$ cat config.mk
export PLATFORM = asap7
export DESIGN_NAME = spi_tx_scheduler_flat
export DESIGN_NICKNAME = d
export VERILOG_FILES = /design/src/rtl/spi_tx_scheduler_if.sv /design/src/rtl/spi_tx_scheduler.sv /design/src/flat_wrapper.sv
export SDC_FILE = /design/constraint.sdc
export NUM_CORES = 1
export LEC_CHECK = 0
export BUFFER_PORTS_ARGS = -buffer_cell BUFx4_ASAP7_75t_R
export CORE_ASPECT_RATIO = 1.4
export CORE_UTILIZATION = 50
export CORNER = BC
export CTS_CLUSTER_DIAMETER = 25
export CTS_CLUSTER_SIZE = 28
export DETAILED_ROUTE_END_ITERATION = 10
export PLACE_DENSITY_LB_ADDON = 0.15
export SLEW_MARGIN = 30
export SYNTH_ARGS = -nofsm -noshare
export SYNTH_HDL_FRONTEND = slang
export SYNTH_SLANG_ARGS = --single-unit
$ cat constraint.sdc
# times in ps, capacitances in fF
create_clock -name clock -period 265 [get_ports clock]
set_clock_uncertainty 10 [all_clocks]
set_input_delay 26.5 -clock clock [delete_from_list [all_inputs] [get_ports clock]]
set_output_delay 26.5 -clock clock [all_outputs]
set_load 1 [all_outputs]
$ cat src/rtl/spi_tx_scheduler_if.sv
// Handshake bundle between a word producer, the scheduler and the downstream SPI top.
// "slave" is the scheduler's view; "master" is the view of the environment around it.
interface spi_tx_scheduler_if #(
  parameter int WIDTH = 12
);
  logic             wr_valid;
  logic [WIDTH-1:0] wr_data;
  logic             wr_ready;
  logic             new_data;
  logic [WIDTH-1:0] din;
  logic             done;

  modport master (
    output wr_valid, wr_data, done,
    input  wr_ready, new_data, din
  );

  modport slave (
    input  wr_valid, wr_data, done,
    output wr_ready, new_data, din
  );
endinterface

$ cat src/rtl/spi_tx_scheduler.sv
// Buffers words in a small FIFO and launches them one frame at a time into an SPI top,
// waiting for done (or a timeout) and then a fixed idle gap before the next launch.
module spi_tx_scheduler #(
  parameter int DEPTH      = 8,
  parameter int WIDTH      = 12,
  parameter int TIMEOUT    = 1024,
  parameter int GAP_CYCLES = 4
) (
  input  logic                   clock,
  input  logic                   reset,
  spi_tx_scheduler_if.slave      bus,
  input  logic                   err_clear,
  output logic                   busy,
  output logic                   timeout_err,
  output logic [$clog2(DEPTH):0] level,
  output logic [15:0]            sent_count
);
  localparam int AW   = $clog2(DEPTH);
  localparam int LW   = AW + 1;
  localparam int TMAX = (TIMEOUT > GAP_CYCLES) ? TIMEOUT : GAP_CYCLES;
  localparam int TW   = $clog2(TMAX) + 1;

  typedef enum logic [1:0] {IDLE, LAUNCH, WAIT_DONE, GAP} state_t;

  state_t           state_reg, state_next;
  logic [WIDTH-1:0] mem [DEPTH];
  logic [AW-1:0]    wr_ptr_reg, wr_ptr_next;
  logic [AW-1:0]    rd_ptr_reg, rd_ptr_next;
  logic [LW-1:0]    level_reg, level_next;
  logic [TW-1:0]    timer_reg, timer_next;
  logic [WIDTH-1:0] din_reg, din_next;
  logic             new_data_reg, new_data_next;
  logic             wr_ready_reg, wr_ready_next;
  logic             busy_reg, busy_next;
  logic             err_reg, err_next;
  logic [15:0]      sent_reg, sent_next;

  logic push, pop, done_hit, timeout_hit;

  // wr_ready is the registered not-full flag, so a full FIFO refuses even when popping.
  assign push        = bus.wr_valid && wr_ready_reg;
  assign pop         = (state_reg == IDLE) && (level_reg != '0);
  assign done_hit    = (state_reg == WAIT_DONE) && bus.done;
  assign timeout_hit = (state_reg == WAIT_DONE) && !bus.done &&
                       (timer_reg == TW'(TIMEOUT - 1));

  always_ff @(posedge clock or negedge reset) begin
    if (!reset) begin
      state_reg <= IDLE;
    end else begin
      state_reg <= state_next;
    end
  end

  always_comb begin
    state_next = state_reg;
    case (state_reg)
      IDLE:      if (level_reg != '0) state_next = LAUNCH;
      LAUNCH:    state_next = WAIT_DONE;
      WAIT_DONE: if (done_hit || timeout_hit) state_next = GAP;
      GAP:       if (timer_reg == TW'(GAP_CYCLES - 1)) state_next = IDLE;
      default:   state_next = IDLE;
    endcase
  end

  always_comb begin
    wr_ptr_next = push ? wr_ptr_reg + AW'(1) : wr_ptr_reg;
    rd_ptr_next = pop  ? rd_ptr_reg + AW'(1) : rd_ptr_reg;
    level_next  = level_reg + LW'(push) - LW'(pop);

    // One timer serves both the done wait and the gap; it restarts on every state change.
    timer_next = timer_reg + TW'(1);
    if (state_next != state_reg || state_reg == IDLE) begin
      timer_next = '0;
    end

    din_next = din_reg;
    if (pop) begin
      din_next = mem[rd_ptr_reg];
    end else if (state_reg == WAIT_DONE && state_next == GAP) begin
      din_next = '0;
    end

    new_data_next = (state_next == LAUNCH);
    wr_ready_next = (level_next != LW'(DEPTH));
    busy_next     = (state_next != IDLE) || (level_next != '0);
    sent_next     = sent_reg + 16'(done_hit);

    err_next = err_reg;
    if (timeout_hit) begin
      err_next = 1'b1;
    end else if (err_clear) begin
      err_next = 1'b0;
    end
  end

  always_ff @(posedge clock or negedge reset) begin
    if (!reset) begin
      wr_ptr_reg   <= '0;
      rd_ptr_reg   <= '0;
      level_reg    <= '0;
      timer_reg    <= '0;
      din_reg      <= '0;
      new_data_reg <= 1'b0;
      wr_ready_reg <= 1'b1;
      busy_reg     <= 1'b0;
      err_reg      <= 1'b0;
      sent_reg     <= '0;
    end else begin
      wr_ptr_reg   <= wr_ptr_next;
      rd_ptr_reg   <= rd_ptr_next;
      level_reg    <= level_next;
      timer_reg    <= timer_next;
      din_reg      <= din_next;
      new_data_reg <= new_data_next;
      wr_ready_reg <= wr_ready_next;
      busy_reg     <= busy_next;
      err_reg      <= err_next;
      sent_reg     <= sent_next;
    end
  end

  // Storage carries no reset; emptiness is tracked entirely by the pointers and level.
  always_ff @(posedge clock) begin
    if (push) begin
      mem[wr_ptr_reg] <= bus.wr_data;
    end
  end

  assign bus.wr_ready = wr_ready_reg;
  assign bus.new_data = new_data_reg;
  assign bus.din      = din_reg;
  assign busy         = busy_reg;
  assign timeout_err  = err_reg;
  assign level        = level_reg;
  assign sent_count   = sent_reg;
endmodule

$ cat src/flat_wrapper.sv
// flat-port wrapper written by rule: the top's interface ports become plain ports
module spi_tx_scheduler_flat 
#(
  parameter int DEPTH      = 8,
  parameter int WIDTH      = 12,
  parameter int TIMEOUT    = 1024,
  parameter int GAP_CYCLES = 4
)
  (clock, reset, err_clear, busy, timeout_err, level, sent_count, bus_wr_valid, bus_wr_data, bus_done, bus_wr_ready, bus_new_data, bus_din);
  spi_tx_scheduler_if #(.WIDTH(WIDTH)) bus_i ();
  input  logic clock;
  input  logic reset;
  input  logic err_clear;
  output logic busy;
  output logic timeout_err;
  output logic [$clog2(DEPTH):0] level;
  output logic [15:0] sent_count;
  input wire logic [$bits(bus_i.wr_valid)-1:0] bus_wr_valid;
  input wire logic [$bits(bus_i.wr_data)-1:0] bus_wr_data;
  input wire logic [$bits(bus_i.done)-1:0] bus_done;
  output wire logic [$bits(bus_i.wr_ready)-1:0] bus_wr_ready;
  output wire logic [$bits(bus_i.new_data)-1:0] bus_new_data;
  output wire logic [$bits(bus_i.din)-1:0] bus_din;
  assign bus_i.wr_valid = bus_wr_valid;
  assign bus_i.wr_data = bus_wr_data;
  assign bus_i.done = bus_done;
  assign bus_wr_ready = bus_i.wr_ready;
  assign bus_new_data = bus_i.new_data;
  assign bus_din = bus_i.din;
  spi_tx_scheduler #(.DEPTH(DEPTH), .WIDTH(WIDTH), .TIMEOUT(TIMEOUT), .GAP_CYCLES(GAP_CYCLES)) u_core (.clock(clock), .reset(reset), .bus(bus_i), .err_clear(err_clear), .busy(busy), .timeout_err(timeout_err), .level(level), .sent_count(sent_count));
endmodule
==> flow_metrics.py <==
metrics = {
    "timing": {
        "period_share_pct": 104,
        "relSlewSlack_pct": 20.6,
        "tightestPinTransition_ps": 254,
        "rsz0062_at_grt": "false",
        "slew_violations": 0,
        "hold_viol": 0,
        "timing.fmax_mhz": 3650,
        "final-setup-viol-count": 5,
        "fin_crit_ps": 274,
        "setup_slack_ps": -9.31,
    },
    "min_path": {
        "holdCritPathClass": "primary input to flop",
        "min-delay-start": "bus_done",
    },
    "placed_design": {
        "place_hpwl_um": 1220,
        "gp_congestion": 0.559,
        "place_ws_ps": 22.0,
        "place.port_buffers": 52,
        "dpl.cell_count": 947,
    },
    "clock_tree": {
        "cts.sinks": 151,
        "clkLatencyLatePin_ps": 63,
        "cts_resized": 0,
        "root_buffer": "BUFx4",
        "htree_levels": 4,
        "cts_tree": "done",
        "cts_made_buffers": 17,
        "postCtsSetupBuffers": 0,
        "path_clk_slew_ps": 13,
        "clk_path_buf_depth": 2,
    },
    "global_route": {
        "grt_pass1_vias": 6330,
        "grt_overflow": 0,
        "grt_pass1_wl_um": 3050,
        "grt_use_total_pct": 8.89,
        "grt_max_degree": 100,
    },
    "die": {
        "initial_utilization_pct": 50.7,
        "die_y_um": 18.9,
        "fp.dieW_um": 14.1,
        "io_pins": 53,
        "fp.coreArea_um2": 201,
        "die_area_um2": 265,
        "num_rows": 62,
    },
    "synth": {
        "synth_cell_types": 32,
        "synth_area_um2": 102,
        "synthCells": 746,
        "synth.largest_area_cell": "DFFHQNx1",
        "synth-seq-area-share_pct": 48.0,
        "ys_ff_latch": 151,
        "syn_avg_cell_area_um2": 0.136,
        "synth.area.top_cells": "DFFHQNx1, DFFASRHQNx1, NAND2x1",
        "yosys_warnings": 1,
        "synth.top_cell.area_share_pct": 27.5,
    },
    "drt": {
        "drt-m2-wl_um": 707,
        "avgViaCountPerCell": 6.65,
        "dr.max_layer_used": "M5",
        "wl_per_cell_um": 1.85,
        "detail_route.first_pass.iterations": 4,
        "m4_length_um": 131,
        "route.detailed.drc": 0,
        "vias": 6752,
        "ant_nets": 0,
        "drtIter0Drc": 105,
        "wl_um": 1880,
        "m3_length_um": 1010,
    },
    "pwr": {
        "swShare_pct": 32.9,
        "power.internal_mw": 3.06,
        "p_leak_nw": 69.1,
        "vdd_drop_max_mv": 10.1,
        "power_frac_comb_pct": 42.9,
        "p_clk_share_pct": 18.9,
        "power_mw": 4.57,
        "seq_power_share_pct": 38.2,
        "power_switching_mw": 1.51,
        "power_density_mw_per_mm2": 38200,
    },
    "outcome": {
        "run_status": "finished with violations",
        "failed_checks": "setup timing",
    },
    "critical_path": {
        "cp.arrival_ps": 312,
        "critPathCaptureType": "flop",
        "slowest_stage": "DFFASRHQNx1",
        "crit_path_start_kind": "flop",
        "cp-startpoint": "u_core.rd_ptr_reg[0]$_DFFE_PN0P_",
        "crit_chain": "BUFx24 > NAND2x1 > OA211x2 > OR3x1 > AO32x1",
        "crit_required_ps": 302,
        "worst-setup-path-type": "flop to flop",
        "cp_max_fo": 99,
        "rr_startpoint": "u_core.rd_ptr_reg[0]$_DFFE_PN0P_",
        "slowest_delay_ps": 48,
    },
    "layout": {
        "syn_to_final_growth_pct": 17.6,
        "fin_nets": 896,
        "num-fill-cells": 1046,
        "drive_gt1_share_pct": 34.7,
        "largest_reg_flops": 96,
        "diodes": 0,
        "layout.cells.non_filler": 1015,
    },
    "flow_run": {
        "max_cap_viol_count": 0,
    },
}
==> power by group through the flow <==
stage / logic [mW] / registers (mW) / clock network (mW)
final: 1.96 / 1.74 / 0.864
after global routing: 2.04 / 1.77 / 0.900
after CTS: 1.95 / 1.75 / 0.874
after detailed placement: 1.93 / 1.77 / 0
after global placement: 1.91 / 1.76 / 0
after floorplan: 1.65 / 1.74 / 0
==> kinds of logic (layout without fill, tap and decap cells) <==
logic type	Yosys count	count (layout)	share of synthesized area [%]
DFF	151	151	48.0
xor gates and xnor gates	19	19	2.99
buffers and inverters	146	237	7.78
and+or+nand+nor	253	253	22.7
adders and majority gates	1	1	0.201
AOI/OAI and AO/OA	175	175	18.3
other	1	55	0.0430
==> routing by layer <==
layer / vias to the layer above / GRT usage (%)
M1: 2661 / -
M2: 3788 / 19.0
M3: 267 / 19.4
M4: 36 / 2.68
M5: 0 / 2.00
M6: 0 / 0
M7: - / 0
==> what timing repair did <==
action | in CTS | in global routing
endpoints found under the hold margin | 155 | 0
setup endpoints to repair | 0 | 0
hold buffers | 36 | 0
==> placed cells by master, fill, tap and decap left out, types with 4 or more instances in the layout <==
cell type	netlist	routed
AND4x1	6	6
AO21x1	26	26
NAND2x1	134	134
OR3x1	32	32
OR2x2	4	4
DFFHQNx1	96	96
TIEHIx1	1	55
OR4x1	11	11
OR5x1	5	5
OAI21x1	6	6
XNOR2x2	18	18
OA211x2	50	50
AND2x2	10	10
AO32x1	12	12
AND3x1	10	10
INVx1	96	96
BUFx2	49	36
BUFx3	0	19
NOR2x1	30	30
BUFx10	0	16
BUFx4	0	53
OA21x2	77	77
INVx5	0	6
INVx3	0	5
DFFASRHQNx1	55	55
==> stage by stage <==
stage          utilization, %  cell area, um2  TNS [ps]  hold WS [ps]
6_report                 59.6             120     -33.5          3.27
5_1_grt                  59.6             120         0          1.95
4_1_cts                  59.6             120         0          2.24
3_5_place_dp             55.6             112         0          27.7
3_3_place_gp             55.6             112         0          27.7
2_1_floorplan               -             104         0         -9.29
==> synthesized netlist by cell type, drive strengths merged <==
cell type / number
NOR3: 2
NAND2: 134
OA211: 50
AO32: 12
NAND3: 2
BUF: 50
AND4: 6
OR2: 7
NOR2: 30
XOR2: 1
DFFASRHQN: 55
FA: 1
AOI21: 1
TIEHI: 1
XNOR2: 18
AO22: 1
AND2: 10
OR4: 12
OR5: 5
DFFHQN: 96
AOI211: 1
OR3: 35
INV: 96
OAI22: 1
AO21: 26
OA21: 77
AND3: 10
OAI21: 6
==> final timing paths <==
path,endpoint,slack (ps),cells past startpoint
worst min-delay path,u_core.timeout_err$_DFFE_PN0P_,3,5
worst max-delay path,u_core.bus.din[6]$_DFFE_PN0P_,-9,5
min in group asynchronous,u_core.bus.wr_ready$_DFF_PN1_,12,6
worst min register to register,u_core.mem[7][5]$_DFFE_PP_,35,2
max in group asynchronous,u_core.wr_ptr_reg[0]$_DFFE_PN0P_,150,6
worst max register to register,u_core.bus.din[6]$_DFFE_PN0P_,-9,5
==> cell type report <==
class / instances / area (um2) / area share (%)
Tap cell: 124 / 3.62 / 3.02
Clock buffer: 20 / 4.36 / 3.64
Clock inverter: 12 / 1.09 / 0.914
Tie cell: 55 / 2.41 / 2.01
Timing Repair Buffer: 109 / 10.2 / 8.50
Multi-Input combinational cell: 448 / 45.0 / 37.6
Inverter: 96 / 4.20 / 3.51
Sequential cell: 151 / 48.8 / 40.8
==> worst max-delay path: cells and delay by family (launching register included) <==
kind | cells | cell delay, ps
simple gates | 2 | 53
flops | 1 | 48
compound gates | 2 | 43
buf+inv | 1 | 27
Note: power is estimated with default switching activity, not from simulation.
